## config.mk

```make
export PLATFORM = ihp-sg13g2
export DESIGN_NAME = el_uart_tx
export DESIGN_NICKNAME = d
export VERILOG_FILES = /design/src/rtl/el_uart_tx.sv
export SDC_FILE = /design/constraint.sdc
export NUM_CORES = 1
export LEC_CHECK = 0
export ABC_AREA = 1
export BUFFER_PORTS_ARGS = -buffer_cell sg13g2_buf_4
export CAP_MARGIN = 40
export CORE_MARGIN = 20
export CORE_UTILIZATION = 58
export CTS_CLUSTER_SIZE = 4
export DETAILED_ROUTE_END_ITERATION = 6
export HOLD_SLACK_MARGIN = 0.03
export PLACE_DENSITY_LB_ADDON = 0.05
export SLEW_MARGIN = 20
export SYNTH_ARGS = -nofsm -noshare
export SYNTH_HDL_FRONTEND = slang
export SYNTH_SLANG_ARGS = --single-unit
```

## constraint.sdc

```tcl
create_clock -name in_main_clock -period 1.2 [get_ports in_main_clock]
set_clock_uncertainty 0.05 [all_clocks]
set_input_delay 0.06 -clock in_main_clock [delete_from_list [all_inputs] [get_ports in_main_clock]]
set_output_delay 0.06 -clock in_main_clock [all_outputs]
set_load 0.02 [all_outputs]
```

## src/rtl/el_uart_tx.sv

```systemverilog
`timescale 1ns / 1ps
// el_uart_tx: 8-bit asynchronous serial transmitter (start + 8 data LSB-first + stop).
// Bytes are accepted over valid/ready into a one-byte holding register. Frames go out
// back-to-back with no idle gap whenever the holding register is refilled in time.
//
// Parameters
//   CLKS_PER_BIT   clock cycles per serial bit, legal range 2..255
// Configuration
//   UART_TX_PARITY_EN  when defined, an even-parity bit is sent between data and stop (8E1);
//                      otherwise the frame is 8N1.
// Ports
//   in_main_clock  system clock, all state on posedge
//   in_reset_n     asynchronous active-low reset
//   in_tx_valid    producer offers in_tx_data
//   in_tx_data     byte to send, bit 0 first
//   out_tx_ready   holding register empty
//   out_tx_serial  serial line, idles high
//   out_tx_busy    high whenever the FSM is not idle
//   out_tx_done    one-cycle pulse on the last clock of each stop bit
module el_uart_tx #(
  parameter int unsigned CLKS_PER_BIT = 231
) (
  input  logic       in_main_clock,
  input  logic       in_reset_n,
  input  logic       in_tx_valid,
  input  logic [7:0] in_tx_data,
  output logic       out_tx_ready,
  output logic       out_tx_serial,
  output logic       out_tx_busy,
  output logic       out_tx_done
);

  localparam int unsigned CntW = $clog2(CLKS_PER_BIT);
  localparam logic [CntW-1:0] LastCnt = CntW'(CLKS_PER_BIT - 1);
  localparam logic [CntW-1:0] DoneCnt = CntW'(CLKS_PER_BIT - 2);

`ifdef UART_TX_PARITY_EN
  typedef enum logic [2:0] {StIdle, StStart, StData, StParity, StStop} state_e;
`else
  typedef enum logic [1:0] {StIdle, StStart, StData, StStop} state_e;
`endif

  state_e            r_state;
  logic [CntW-1:0]   r_clk_cnt;
  logic [2:0]        r_bit_idx;
  logic [7:0]        r_shift;
  logic [7:0]        r_hold;
  logic              r_tx_ready;  // doubles as "holding register empty"
  logic              r_serial;
  logic              r_busy;
  logic              r_done;
`ifdef UART_TX_PARITY_EN
  logic              r_parity;
`endif

  logic w_bit_end;
  logic w_load;

  assign w_bit_end = (r_clk_cnt == LastCnt);
  // Hold-to-shift transfer: from idle, or on the last stop cycle for a gapless next frame.
  assign w_load    = !r_tx_ready &&
                     ((r_state == StIdle) || ((r_state == StStop) && w_bit_end));

  always_ff @(posedge in_main_clock or negedge in_reset_n) begin
    if (!in_reset_n) begin
      r_state    <= StIdle;
      r_clk_cnt  <= '0;
      r_bit_idx  <= '0;
      r_shift    <= '0;
      r_hold     <= '0;
      r_tx_ready <= 1'b1;
      r_serial   <= 1'b1;
      r_busy     <= 1'b0;
      r_done     <= 1'b0;
`ifdef UART_TX_PARITY_EN
      r_parity   <= 1'b0;
`endif
    end else begin
      r_done <= 1'b0;

      case (r_state)
        StIdle: begin
          if (w_load) begin
            r_clk_cnt <= '0;
            r_serial  <= 1'b0;
            r_busy    <= 1'b1;
            r_state   <= StStart;
          end
        end
        StStart: begin
          if (w_bit_end) begin
            r_clk_cnt <= '0;
            r_bit_idx <= '0;
            r_serial  <= r_shift[0];
            r_state   <= StData;
          end else begin
            r_clk_cnt <= r_clk_cnt + 1'b1;
          end
        end
        StData: begin
          if (w_bit_end) begin
            r_clk_cnt <= '0;
            if (r_bit_idx == 3'd7) begin
`ifdef UART_TX_PARITY_EN
              r_serial <= r_parity;
              r_state  <= StParity;
`else
              r_serial <= 1'b1;
              r_state  <= StStop;
`endif
            end else begin
              r_bit_idx <= r_bit_idx + 1'b1;
              r_shift   <= {1'b0, r_shift[7:1]};
              r_serial  <= r_shift[1];
            end
          end else begin
            r_clk_cnt <= r_clk_cnt + 1'b1;
          end
        end
`ifdef UART_TX_PARITY_EN
        StParity: begin
          if (w_bit_end) begin
            r_clk_cnt <= '0;
            r_serial  <= 1'b1;
            r_state   <= StStop;
          end else begin
            r_clk_cnt <= r_clk_cnt + 1'b1;
          end
        end
`endif
        StStop: begin
          if (w_bit_end) begin
            r_clk_cnt <= '0;
            if (w_load) begin
              r_serial <= 1'b0;
              r_state  <= StStart;
            end else begin
              r_serial <= 1'b1;
              r_busy   <= 1'b0;
              r_state  <= StIdle;
            end
          end else begin
            r_clk_cnt <= r_clk_cnt + 1'b1;
            // Registered pulse: raise it one cycle early so it lands on the last stop clock.
            r_done    <= (r_clk_cnt == DoneCnt);
          end
        end
        default: begin
          r_state <= StIdle;
        end
      endcase

      if (w_load) begin
        r_shift    <= r_hold;
        r_tx_ready <= 1'b1;
`ifdef UART_TX_PARITY_EN
        r_parity   <= ^r_hold;
`endif
      end

      // Accept and transfer are exclusive: accept needs the hold empty, transfer needs it full.
      if (in_tx_valid && r_tx_ready) begin
        r_hold     <= in_tx_data;
        r_tx_ready <= 1'b0;
      end
    end
  end

  assign out_tx_ready  = r_tx_ready;
  assign out_tx_serial = r_serial;
  assign out_tx_busy   = r_busy;
  assign out_tx_done   = r_done;

endmodule

```

## ihp-sg13g2_excerpts/config.mk

```make
# From ihp-sg13g2/config.mk (excerpt)
# The design's config.mk overrides what is set with ?=.
export DONT_USE_CELLS += \
sg13g2_lgcp_1 \
sg13g2_sighold \
sg13g2_slgcp_1 \
sg13g2_dfrbp_2
export CORE_MARGIN ?= 17.5
export PLACE_DENSITY ?= 0.65
export MIN_ROUTING_LAYER    ?= Metal2
export MAX_ROUTING_LAYER    ?= Metal5
```

## ihp-sg13g2_excerpts/tech.lef

```lef
# From ihp-sg13g2/lef/sg13g2_tech.lef (excerpt)
LAYER Metal1
  TYPE ROUTING ;
  DIRECTION HORIZONTAL ;
  PITCH 0.42 ;
  WIDTH 0.16 ;
END Metal1
LAYER Metal2
  TYPE ROUTING ;
  DIRECTION VERTICAL ;
  PITCH 0.48 ;
  WIDTH 0.20 ;
END Metal2
LAYER Metal3
  TYPE ROUTING ;
  DIRECTION HORIZONTAL ;
  PITCH 0.42 ;
  WIDTH 0.20 ;
END Metal3
LAYER Metal4
  TYPE ROUTING ;
  DIRECTION VERTICAL ;
  PITCH 0.48 ;
  WIDTH 0.20 ;
END Metal4
LAYER Metal5
  TYPE ROUTING ;
  DIRECTION HORIZONTAL ;
  PITCH 0.42 ;
  WIDTH 0.20 ;
END Metal5
# From ihp-sg13g2/lef/sg13g2_stdcell.lef (excerpt)
SITE CoreSite
  CLASS CORE ;
  SIZE 0.48 BY 3.78 ;
END CoreSite
```

## ihp-sg13g2_excerpts/setRC.tcl

```tcl
# From ihp-sg13g2/setRC.tcl (excerpt)
# Resistance in kohm and capacitance in pF, per um of wire. Final timing uses extracted values instead.
set_layer_rc -layer Metal2 -resistance 2.53519E-03 -capacitance 1.69121E-04
set_layer_rc -layer Metal3 -resistance 1.54329E-03 -capacitance 1.82832E-04
set_layer_rc -layer Metal4 -resistance 6.31424E-04 -capacitance 1.66454E-04
set_layer_rc -layer Metal5 -resistance 6.84051E-04 -capacitance 8.57431E-05
set_wire_rc -signal -resistance 2.07259E-03 -capacitance 1.73072E-04
set_wire_rc -clock -resistance 2.48603E-03 -capacitance 1.44812E-04
```

## ihp-sg13g2_excerpts/cells.lib

```liberty
/* An excerpt, not the whole library; the values are those that the flow read. It holds, for a
   selection of cell families, the type with the most total area after synthesis of the first run.
   It also covers part of the worst setup path after layout of the first run. Some of that path's
   arcs have their delay table, in full. Everything else is left out. */
/* ihp-sg13g2/lib/sg13g2_stdcell_typ_1p20V_25C.lib */
library (sg13g2_stdcell_typ_1p20V_25C) {
  delay_model : table_lookup;
  capacitive_load_unit (1,pf);
  leakage_power_unit : "1pW";
  time_unit : "1ns";
  voltage_unit : "1V";
  nom_temperature : 25;
  nom_voltage : 1.2;
  operating_conditions (sg13g2_stdcell_typ_1p20V_25C) {
    process : 1;
    temperature : 25;
    voltage : 1.2;
  }
  lu_table_template (TIMING_DELAY_7x7ds1) {
    variable_1 : input_net_transition;
    variable_2 : total_output_net_capacitance;
  }
  cell (sg13g2_buf_8) {
    area : 23.5872;
    pin (X) {
      direction : "output";
      function : "A";
      max_capacitance : 2.4;
      timing () {
        related_pin : "A";
        timing_sense : positive_unate;
        timing_type : combinational;
        cell_fall (TIMING_DELAY_7x7ds1) {
          index_1 ("0.0186, 0.0966, 0.174, 0.3294, 0.6408, 1.263, 2.5074");
          index_2 ("0.001, 0.1872, 0.312, 0.5184, 0.864, 1.44, 2.4");
          values ( \
            "0.0630408, 0.128584, 0.164302, 0.222447, 0.319423, 0.480942, 0.749679", \
            "0.100198, 0.166951, 0.202729, 0.260967, 0.357986, 0.519298, 0.787991", \
            "0.124937, 0.193854, 0.229647, 0.287936, 0.384826, 0.546217, 0.814808", \
            "0.160674, 0.234479, 0.270332, 0.328381, 0.425315, 0.58644, 0.855168", \
            "0.209615, 0.292884, 0.329405, 0.386781, 0.483137, 0.643491, 0.912004", \
            "0.270826, 0.368124, 0.405768, 0.465241, 0.5607, 0.720198, 0.98756", \
            "0.347584, 0.465706, 0.509064, 0.569767, 0.666411, 0.82741, 1.09411" \
          );
        }
      }
    }
    pin (A) {
      direction : "input";
      capacitance : 0.00856578;
      rise_capacitance : 0.00870885;
      fall_capacitance : 0.00842272;
    }
  }
  cell (sg13g2_dfrbpq_1) {
    area : 48.9888;
    cell_leakage_power : 510.516;
    pin (Q) {
      direction : "output";
      function : "IQ";
      max_capacitance : 0.3;
    }
    pin (CLK) {
      direction : "input";
      capacitance : 0.00276968;
      rise_capacitance : 0.00296935;
      fall_capacitance : 0.00253673;
    }
    pin (D) {
      direction : "input";
      capacitance : 0.00141962;
      rise_capacitance : 0.00140953;
      fall_capacitance : 0.00142972;
    }
    pin (RESET_B) {
      direction : "input";
      capacitance : 0.00508666;
      rise_capacitance : 0.00509659;
      fall_capacitance : 0.00507838;
    }
    ff (IQ,IQN) {
      clear : "RESET_B'";
      clocked_on : "CLK";
      next_state : "D";
    }
  }
  cell (sg13g2_mux2_1) {
    area : 18.144;
    cell_leakage_power : 246.339;
    pin (X) {
      direction : "output";
      function : "(!S*A0)+(S*A1)";
      max_capacitance : 0.3;
    }
    pin (A0) {
      direction : "input";
      capacitance : 0.00278055;
      rise_capacitance : 0.00282301;
      fall_capacitance : 0.00273808;
    }
    pin (A1) {
      direction : "input";
      capacitance : 0.00288461;
      rise_capacitance : 0.0029269;
      fall_capacitance : 0.00284232;
    }
    pin (S) {
      direction : "input";
      capacitance : 0.00505031;
      rise_capacitance : 0.00509659;
      fall_capacitance : 0.00500403;
    }
  }
  cell (sg13g2_nand2_2) {
    area : 10.8864;
    pin (Y) {
      direction : "output";
      function : "!(A*B)";
      max_capacitance : 0.6;
      timing () {
        related_pin : "A";
        timing_sense : negative_unate;
        timing_type : combinational;
        cell_fall (TIMING_DELAY_7x7ds1) {
          index_1 ("0.0186, 0.0966, 0.174, 0.3294, 0.6408, 1.263, 2.5074");
          index_2 ("0.001, 0.0468, 0.078, 0.1296, 0.216, 0.36, 0.6");
          values ( \
            "0.027759, 0.128487, 0.194985, 0.3049, 0.488909, 0.795165, 1.30555", \
            "0.0486642, 0.169885, 0.237191, 0.347275, 0.531201, 0.837848, 1.34838", \
            "0.0604594, 0.205843, 0.277278, 0.388975, 0.572965, 0.879277, 1.39052", \
            "0.0763355, 0.262417, 0.345925, 0.467489, 0.655471, 0.962134, 1.4726", \
            "0.099341, 0.346731, 0.452737, 0.598365, 0.809961, 1.12933, 1.64114", \
            "0.131764, 0.467953, 0.607116, 0.796369, 1.05556, 1.42464, 1.97195", \
            "0.178595, 0.631576, 0.82412, 1.07624, 1.41814, 1.88283, 2.53313" \
          );
        }
      }
    }
    pin (A) {
      direction : "input";
      capacitance : 0.00559162;
      rise_capacitance : 0.00568422;
      fall_capacitance : 0.00549903;
    }
    pin (B) {
      direction : "input";
      capacitance : 0.00571313;
      rise_capacitance : 0.00595231;
      fall_capacitance : 0.00547395;
    }
  }
  cell (sg13g2_o21ai_1) {
    area : 9.072;
    cell_leakage_power : 126.64;
    pin (Y) {
      direction : "output";
      function : "!((A1+A2)*B1)";
      max_capacitance : 0.3;
    }
    pin (A1) {
      direction : "input";
      capacitance : 0.00337155;
      rise_capacitance : 0.00346418;
      fall_capacitance : 0.00327892;
    }
    pin (A2) {
      direction : "input";
      capacitance : 0.0033406;
      rise_capacitance : 0.00352754;
      fall_capacitance : 0.00315366;
    }
    pin (B1) {
      direction : "input";
      capacitance : 0.00320963;
      rise_capacitance : 0.00329962;
      fall_capacitance : 0.00311964;
    }
  }
}
```

# == Yosys cells after proc, flatten, opt, wreduce, memory -nomap -nowiden ==
# Index checks and enable logic that the tools add are counted.
# W data, S select, Z words.
# op_classes
n_reduce_logical,17
n_eq_ne,14
div,0
addsub,2
mul,0
n_lt_le_gt_ge,0
n_bitwise,0
muxes,32
shifts,0
# ops
op,count
$mux W8,6
$eq A8 B8 Y1 const B,2
$ne A2 B2 Y1 const B,8
$pmux W8 S2,1
$mux W1,13
$reduce_and A4 Y1,3
$mux W2,5
$reduce_bool A2 Y1,5
$mux W3,3
$add A8 B1 Y8 const B,1
$pmux W2 S4,1
$pmux W3 S2,1
$reduce_and A5 Y1,1
$eq A2 B2 Y1 const B,2
$pmux W1 S4,1
$add A3 B1 Y3 const B,1
$eq A3 B3 Y1 const B,1
$logic_and A1 B1 Y1,3
$reduce_and A3 Y1,1
$reduce_or A3 Y1,1
$eq A2 B1 Y1 const B,1
$logic_not A2 Y1,1
$pmux W1 S2,1
$logic_not A1 Y1,1
$logic_or A1 B1 Y1,1
# totals
inputBits,11
latchBits,0
ram_bits,0
rom_bits,0
regBits,33
memories,0

# == Longest topological paths before layout ==
# Gate-level depths: netlist of the first run.
# logic_depth
depth_word,7
ltp_mapped,11
depth_no_buf,11

# == Least setup slack after synthesis of the first run ==
# Ideal clock, no wire load.
# synth_path
path_kind,register to register
startpoint,register r_clk_cnt[3]
endpoint,register r_state[0]
required_time_ps,1023
n_path_buf,1
setup_time_ps,127
stages_incl_launch_ff,11
path_slack_ps,216
t_arrival_ps,808
path_cell_list,dfrbpq_1 inv_4 nand2_2 nor2_2 nand3_1 nand2_2 nand2_2 buf_8 nand2_2 nand3b_1 o21ai_1
# synth_via
elab_chain_cells,7
word_cells_on_any_way,12
# synth_lines
item,line,rtl
"start, declared",44,logic [CntW-1:0] r_clk_cnt;
"start signal, assigned",97,r_clk_cnt <= r_clk_cnt + 1'b1;
"start signal, assigned",117,r_clk_cnt <= r_clk_cnt + 1'b1;
"start signal, assigned",143,r_clk_cnt <= r_clk_cnt + 1'b1;
$eq A8 B8 Y1 *,59,assign w_bit_end = (r_clk_cnt == LastCnt);
$logic_and A1 B1 Y1,62,((r_state == StIdle) || ((r_state == StStop) && w_bit_end));
$logic_or A1 B1 Y1,62,
$logic_and A1 B1 Y1,61,assign w_load = !r_tx_ready &&
$mux W1,134,if (w_load) begin
$mux W2,132,if (w_bit_end) begin
$pmux W2 S4,81,case (r_state)
"end signal, assigned",66,r_state <= StIdle;
"end signal, assigned",87,r_state <= StStart;
"end signal, assigned",136,r_state <= StStart;
"end, declared",43,state_e r_state;
# Mark *: on every way between the ends. The rest lies on a longest branch, timed or not. The select of a mux whose other input is x is not followed.
# A chain may end at the register's enable or synchronous reset.

# == Final worst setup path of the first run ==
# layout_path
startpoint,register r_clk_cnt[3]
endpoint,register r_shift[1]
# layout_via
elab_chain_cells,6
word_cells_on_any_way,9
# layout_lines
item,line,rtl
$eq A8 B8 Y1 *,59,
$logic_and A1 B1 Y1,62,
$logic_or A1 B1 Y1,62,
$logic_and A1 B1 Y1,61,
$ne A2 B2 Y1 (no line) / $reduce_bool A2 Y1 (equally long branches),--,
$reduce_and A3 Y1 (no line),--,
"end signal, assigned",113,"r_shift <= {1'b0, r_shift[7:1]};"
"end signal, assigned",154,r_shift <= r_hold;
"end, declared",46,logic [7:0] r_shift;
# Mark *: on every way between the ends. The rest lies on a longest branch, timed or not.

# == Use of the excerpt's cells after synthesis of the first run ==
# synth_cells_by_type
cell,count,total_area_um2
dfrbpq_1,33,1616.6
o21ai_1,21,190.5
mux2_1,7,127.0
nand2_2,7,76.2
buf_8,1,23.6
types not in the excerpt (21),96,803.6
total,165,2837.6

# == Cell delays on the worst setup path of the routed design of the first run ==
# Loads are pin plus wire capacitance. Wire resistance can move a delay away from a plain table lookup.
# layout_path_start
path_kind,register to register
launch_clock_arrival_ns,0.2088
# layout_path_arcs
cell,pins,edges,input_wire_delay_ns,in_slew_ns,load_pF,cell_delay_ns,t_out_ns
dfrbpq_2,CLK->Q,rise->fall,0.0000,0.0381,0.0147,0.1948,0.4037
inv_4,A->Y,fall->rise,0.0002,0.0356,0.0207,0.0354,0.4392
nand2_2,A->Y,rise->fall,0.0004,0.0304,0.0074,0.0454,0.4849
nor2_2,A->Y,fall->rise,0.0001,0.0353,0.0177,0.0953,0.5803
nand3_1,B->Y,rise->fall,0.0003,0.0904,0.0108,0.1400,0.7206
nand2_2,A->Y,fall->rise,0.0001,0.1144,0.0123,0.0646,0.7854
nand2_2,A->Y,rise->fall,0.0001,0.0504,0.0214,0.0846,0.8702
buf_8,A->X,fall->fall,0.0003,0.0772,0.0272,0.1002,0.9708
buf_2,A->X,fall->fall,0.0001,0.0271,0.0246,0.0966,1.0674
inv_8,A->Y,fall->rise,0.0003,0.0496,0.0312,0.0346,1.1024
a21oi_1,B1->Y,rise->fall,0.0002,0.0278,0.0041,0.0324,1.1350
a22oi_1,B2->Y,fall->rise,0.0000,0.0503,0.0020,0.0662,1.2013
# layout_path_end
t_arrival_ns,1.2013
required_time_ns,1.2352
path_slack_ns,0.0339

==> metrics.txt, run 1 <==
R2R Path End r_shift[1]$_DFFE_PN0P_; Total GRT Usage 5.51%; Metal2 WL about 2600 um; Worst path max stage delay 0.19 ns; DR WL Metal3 1980 um; min Tclk post-route 1.17 ns; commonest non-fill, non-tap cells in the layout dfrbpq_1 (31), inv_1 (29), buf_4 (23); Rows 17; fill count 180; CP Depth 11; Total Routed Length roughly 4700 um; Core ar. 0.00447 sq mm; top post-synthesis cells by area dfrbpq_1 (57%), o21ai_1 (6.7%), mux2_1 (4.5%), nand2_1 (4.3%), inv_1 (4.2%); Hold WC Path Type in -> reg; RSZ-0062 raised after global routing true; top-area cell type share of the netlist area ~57%; CTS tree built; Worst Max-Slew Pin Slew about 0.23 ns; LEAKAGE approximately 87 nW; Multi-input gate area between 0.001 and 0.0015 sq mm; status finished clean; Tap Count 0; Via density 5.70; Post-Place Cells about 180; R2R depth 11; IO buf count 14; Finished Cell Area between 0.003 and 0.004 sq mm; Synth Area per Inst 17.2 sq um; synth unique cells 26; CP required 1.24 ns; Hold WS 0.0805 ns; Post-DP Area 0.00307 sq mm; critical path's most frequent cell nand2_2; Switch Pwr between 0.0003 and 0.0004 W; register share of total power 70.3%; Slowest cell on crit path dfrbpq_2; H-tree Lvls 3; Yosys warning total 1; reg2reg setup slack around 0.034 ns; crit path launch r_clk_cnt[3]$_DFFE_PN0P_; routed len/inst ~21 um; vias in the first global route between 1000 and 1500; DRC 0; Post-Syn Instances 165; f_max 858 MHz; CTS Root Cell buf_4; WP buf/inv 4; later-pin clock latency in the skew report 0.21 ns; I/O Pins 15; crit path kind reg -> reg; final worst path period share 97.2%; Combinational Power Share 5.6%; RR Startpoint r_clk_cnt[3]$_DFFE_PN0P_; Area Overhead vs Synth 24.6%; Final Slew Violations 0; Critical Path Start Type flip-flop; die area 0.0121 sq mm; share of post-route cells with drive strength above 1 24.3%; routed via count 1289; commonest non-fill, non-tap cell in the layout dfrbpq_1; Starting Density between 60% and 70%; initial antenna violation count 0; Synth area leader dfrbpq_1; TNS Setup 0 ns; Routed Antenna Nets 0; MaxCap Viol Count 0; first-pass GRT wire length 7460 um; pins over their fanout limit 0; CTS buffer count 9; CP top delay family simple AND/OR/NAND/NOR gates; crit end category flip-flop; Slew HR 90.9%; final non-filler cell total 226; top sig layer Metal4; Seq/Total Area, Yosys a little under three fifths; clock tree sinks 33; switching portion of total power 14.9%; Metal4 wire len 176 um; GRT Residual Overflow 0; CP endpoint r_shift[1]$_DFFE_PN0P_; DR iter-0 viols 62; Post-Syn Nets 176; Final #Nets 232; power density cells 649 mW/mm^2; height of the die 110 um; worst IR drop on VDD 4790 uV; critical-path cell list inv_4 > nand2_2 > nor2_2 > nand3_1 > nand2_2 > nand2_2 > buf_8 > buf_2 > inv_8 > a21oi_1 > a22oi_1; Placer Congestion 0.483; setup violators final 0; endpoints failing hold 0; Worst Path Arrival 1.20 ns; DP HPWL 3320 um; die width 110 um; largest net degree at the start of global routing 9; clock network fraction of design power 24.1%; register area 0.00162 sq mm; CTS max path bufs 2; critical path fanouts, max 7; Worst-path clk slew 0.04 ns; 1st-pass router iterations 4; Post-Syn Area approximately 0.0028 sq mm; P_int 0.00195 W; number of synthesized register bits 33; antenna fix cells 0
## power groups by stage
| stage | clock [W] | combinational, W | sequential, W |
|---|---|---|---|
| after detailed placement | 0 | 0.000110 | 0.00163 |
| after global placement | 0 | 0.000106 | 0.00163 |
| final | 0.000552 | 0.000129 | 0.00161 |
| after floorplan | 0 | 0.0000604 | 0.00162 |
| after global routing | 0.000606 | 0.000141 | 0.00162 |
| after CTS | 0.000566 | 0.000131 | 0.00162 |
## metal layers
| layer | GRT usage, % | vias to the layer above |
|---|---|---|
| Metal1 | - | 683 |
| Metal2 | 14.6 | 575 |
| Metal3 | 8.18 | 31 |
| Metal4 | 0.0790 | 0 |
| Metal5 | 0 | - |
## per-stage QoR
stage / utilization (%) / total power [W] / worst slack, ns
final: 79.1 / 0.00230 / 0.0339
after global routing: 79.1 / 0.00237 / -0.0404
after CTS: 76.1 / 0.00231 / 0.00187
after detailed placement: 68.7 / 0.00174 / -0.00843
after global placement: 68.7 / 0.00173 / 0.0966
after floorplan: - / 0.00168 / 0.216
## sequential cells by signal, indices dropped and copies added, names as in the netlist
name / flops
r_hold: 8
r_bit_idx: 3
r_shift: 8
out_tx_done: 1
r_clk_cnt: 8
r_state: 2
out_tx_ready: 1
out_tx_serial: 1
out_tx_busy: 1
## synthesized netlist by cell type (all sizes together)
cell type / n
a21o: 2
a21oi: 13
a22oi: 4
buf: 3
dfrbpq: 33
inv: 26
mux2: 7
nand2: 24
nand3: 3
nand3b: 1
nor2: 18
nor2b: 3
nor3: 4
nor4: 2
o21ai: 21
xnor2: 1
## layout make-up
class	instances	share of cell area, %
sequential	33	45.8
clock buffer	9	3.69
multi-input combinational	103	28.9
timing repair buffer	48	15.8
clock inverter	7	1.08
inverter	26	4.72
## how the worst min path moves through the flow
stage / slack, ns / endpoint / cells past startpoint / from
floorplan: 0.11 / out_tx_busy$_DFFE_PN0P_ / 0 / in_reset_n
global placement: 0.19 / r_hold[1]$_DFFE_PN0P_ / 3 / in_tx_data[1]
detailed placement: 0.19 / r_hold[1]$_DFFE_PN0P_ / 3 / in_tx_data[1]
CTS: 0.08 / out_tx_ready$_DFFE_PN1P_ / 3 / in_tx_valid
global route: 0.10 / out_tx_ready$_DFFE_PN1P_ / 3 / in_tx_valid
finish: 0.08 / out_tx_ready$_DFFE_PN1P_ / 3 / in_tx_valid
## worst register-to-register path, stage delays in order (launching register included)
cell,delay (ns)
dfrbpq_2,0.19
inv_4,0.04
nand2_2,0.05
nor2_2,0.10
nand3_1,0.14
nand2_2,0.06
nand2_2,0.08
buf_8,0.10
buf_2,0.10
inv_8,0.03
a21oi_1,0.03
a22oi_1,0.07
## what timing repair did
action                                  CTS  global route
cloned                                    0             0
endpoints found under the hold margin    11             0
endpoints found under the setup margin    1            13
resized for setup                         0             8
hold buffers                              9             0
setup buffers                             2            15
pin swaps                                 1             4
## kinds of logic (layout without fill, tap and decap cells)
logic type / after synthesis / in the layout / synth area share (%)
buf+inv: 29 / 90 / 7.48
compound gates: 40 / 40 / 13.7
simple gates: 55 / 55 / 16.8
flops: 33 / 33 / 57.0
mux: 7 / 7 / 4.48
xor+xnor: 1 / 1 / 0.512
No activity file was read; power rests on OpenSTA's default activity.
==> run 2, diff against run 1 <==
==> constraint.sdc (replaced) <==
create_clock -name in_main_clock -period 1.2 [get_ports in_main_clock]
set_clock_uncertainty 0.05 [all_clocks]
set_input_delay 0.12 -clock in_main_clock [delete_from_list [all_inputs] [get_ports in_main_clock]]
set_output_delay 0.12 -clock in_main_clock [all_outputs]
set_load 0.02 [all_outputs]
==> metrics.txt, run 2 (synthesized netlist as in run 1, its figures left out) <==
Total Routed Length 4620 um; DP HPWL 3320 um; CTS buffer count 9; commonest non-fill, non-tap cells in the layout dfrbpq_1 (31), inv_1 (29), buf_4 (23); RSZ-0062 raised after global routing true; fill count 197; Metal2 WL 2480 um; CTS max path bufs 2; final worst path period share a little over nine tenths; Critical Path Start Type flip-flop; critical path fanouts, max 7; routed via count 1266; WP buf/inv 4; CTS Root Cell buf_4; crit path kind reg -> reg; Regs by FF count r_clk_cnt: 8 flops, r_hold: 8 flops, r_shift: 8 flops; crit end category flip-flop; Tap Count 0; GRT Residual Overflow 0; endpoints failing hold 0; 1st-pass router iterations 4; Starting Density 63.4%; setup slack after layout a little over 0.03 ns; Slowest cell on crit path dfrbpq_2; Final Slew Violations 0; critical-path cell list inv_4 > nand2_2 > nor2_2 > nand3_1 > nand2_2 > nand2_2 > buf_8 > buf_2 > inv_8 > a21oi_1 > a22oi_1; Area Overhead vs Synth 20.0%; initial antenna violation count 0; DRC 0; Final #Nets 224; Total GRT Usage 5.36%; setup violators final 0; Hold WC Path Type in -> reg; dpl ws -0.00843 ns; first-pass GRT wire length between 7000 and 8000 um; pins over their fanout limit 0; antenna fix cells 0; share of post-route cells with drive strength above 1 25.2%; DR iter-0 viols between 60 and 70; I/O Pins 15; later-pin clock latency in the skew report 0.21 ns; Worst Max-Slew Pin Slew 0.233 ns; commonest non-fill, non-tap cell in the layout dfrbpq_1; MaxCap Viol Count 0; TNS Setup 0 ns; vias in the first global route approximately 1200; Worst path max stage delay 0.19 ns; CP top delay family simple AND/OR/NAND/NOR gates; Via density between 5 and 6; Metal4 wire len between 150 and 200 um; clock tree sinks 33; power density cells 669 mW/mm^2; LEAKAGE 90.5 nW; largest net degree at the start of global routing 9; die area ~0.012 sq mm; Overall Power 0.00228 W; Rows 17; height of the die 110 um; routed len/inst 21.2 um; critical path's most frequent cell nand2_2; Core ar. 0.00447 sq mm; worst IR drop on VDD 4790 uV; Worst-path clk slew 0.04 ns; IO buf count 14; Slew HR about nine tenths; DR WL Metal3 1970 um; f_max 855 MHz; CP required between 1 and 1.5 ns; Worst Path Arrival 1.20 ns; Placer Congestion 0.483; Routed Antenna Nets 0; H-tree Lvls 3; CTS tree built; min Tclk post-route 1.17 ns; die width 110 um; status finished clean
[run 2: cell count changes in the layout (fill, tap and decap cells not counted), sizes merged]
cell,previous run,this run
dlygate4sd3,9,1
[run 2: power by group]
group / total, W / switching [W] / internal (W)
Combinational: 0.000113 / 0.0000449 / 0.0000680
Clock: 0.000551 / 0.000259 / 0.000292
Sequential: 0.00161 / 0.0000346 / 0.00158
[run 2: layout make-up]
cell class | instances | area, sq um | share of cell area [%]
clock inverter | 7 | 38.1 | 1.12
multi-input combinational | 103 | 1020 | 30.0
inverter | 26 | 167 | 4.90
clock buffer | 9 | 131 | 3.84
timing repair buffer | 40 | 426 | 12.5
sequential | 33 | 1620 | 47.6
[run 2: worst paths after layout]
| kind | from | endpoint | slack [ns] | cells after the start |
|---|---|---|---|---|
| max reg2reg | r_clk_cnt[3]$_DFFE_PN0P_ | r_shift[1]$_DFFE_PN0P_ | 0.03 | 11 |
| max in group asynchronous | in_reset_n | r_shift[6]$_DFFE_PN0P_ | 0.73 | 2 |
| min in group asynchronous | in_reset_n | r_hold[2]$_DFFE_PN0P_ | 0.07 | 1 |
| min | in_tx_data[2] | r_hold[2]$_DFFE_PN0P_ | 0.05 | 2 |
| min reg2reg | out_tx_busy$_DFFE_PN0P_ | out_tx_busy$_DFFE_PN0P_ | 0.24 | 2 |
| max | r_clk_cnt[3]$_DFFE_PN0P_ | r_shift[1]$_DFFE_PN0P_ | 0.03 | 11 |
[run 2: what timing repair did]
item | in CTS | in global routing
pin swaps | 1 | 4
endpoints found under the setup margin | 1 | 13
cloned | 0 | 0
hold endpoints to repair | 1 | 0
hold buffers | 1 | 0
setup buffers | 2 | 15
gates resized for setup | 0 | 8
[run 2: per-stage QoR]
stage,util [%],instances,area [sq um],hold WS [ns]
floorplan,-,165,2840,0.167
global placement,68.7,184,3070,0.228
detailed placement,68.7,184,3070,0.232
CTS,73.1,203,3270,0.0418
global route,76.1,218,3410,0.0306
finish,76.1,218,3410,0.0507
[run 2: metal layers]
metal	vias to the layer above	global-route usage, %	part of all wire, %
Metal2	567	14.0	54
Metal3	32	8.15	43
Metal4	0	0.0790	3.7
Metal5	-	0	0
Metal1	667	-	-
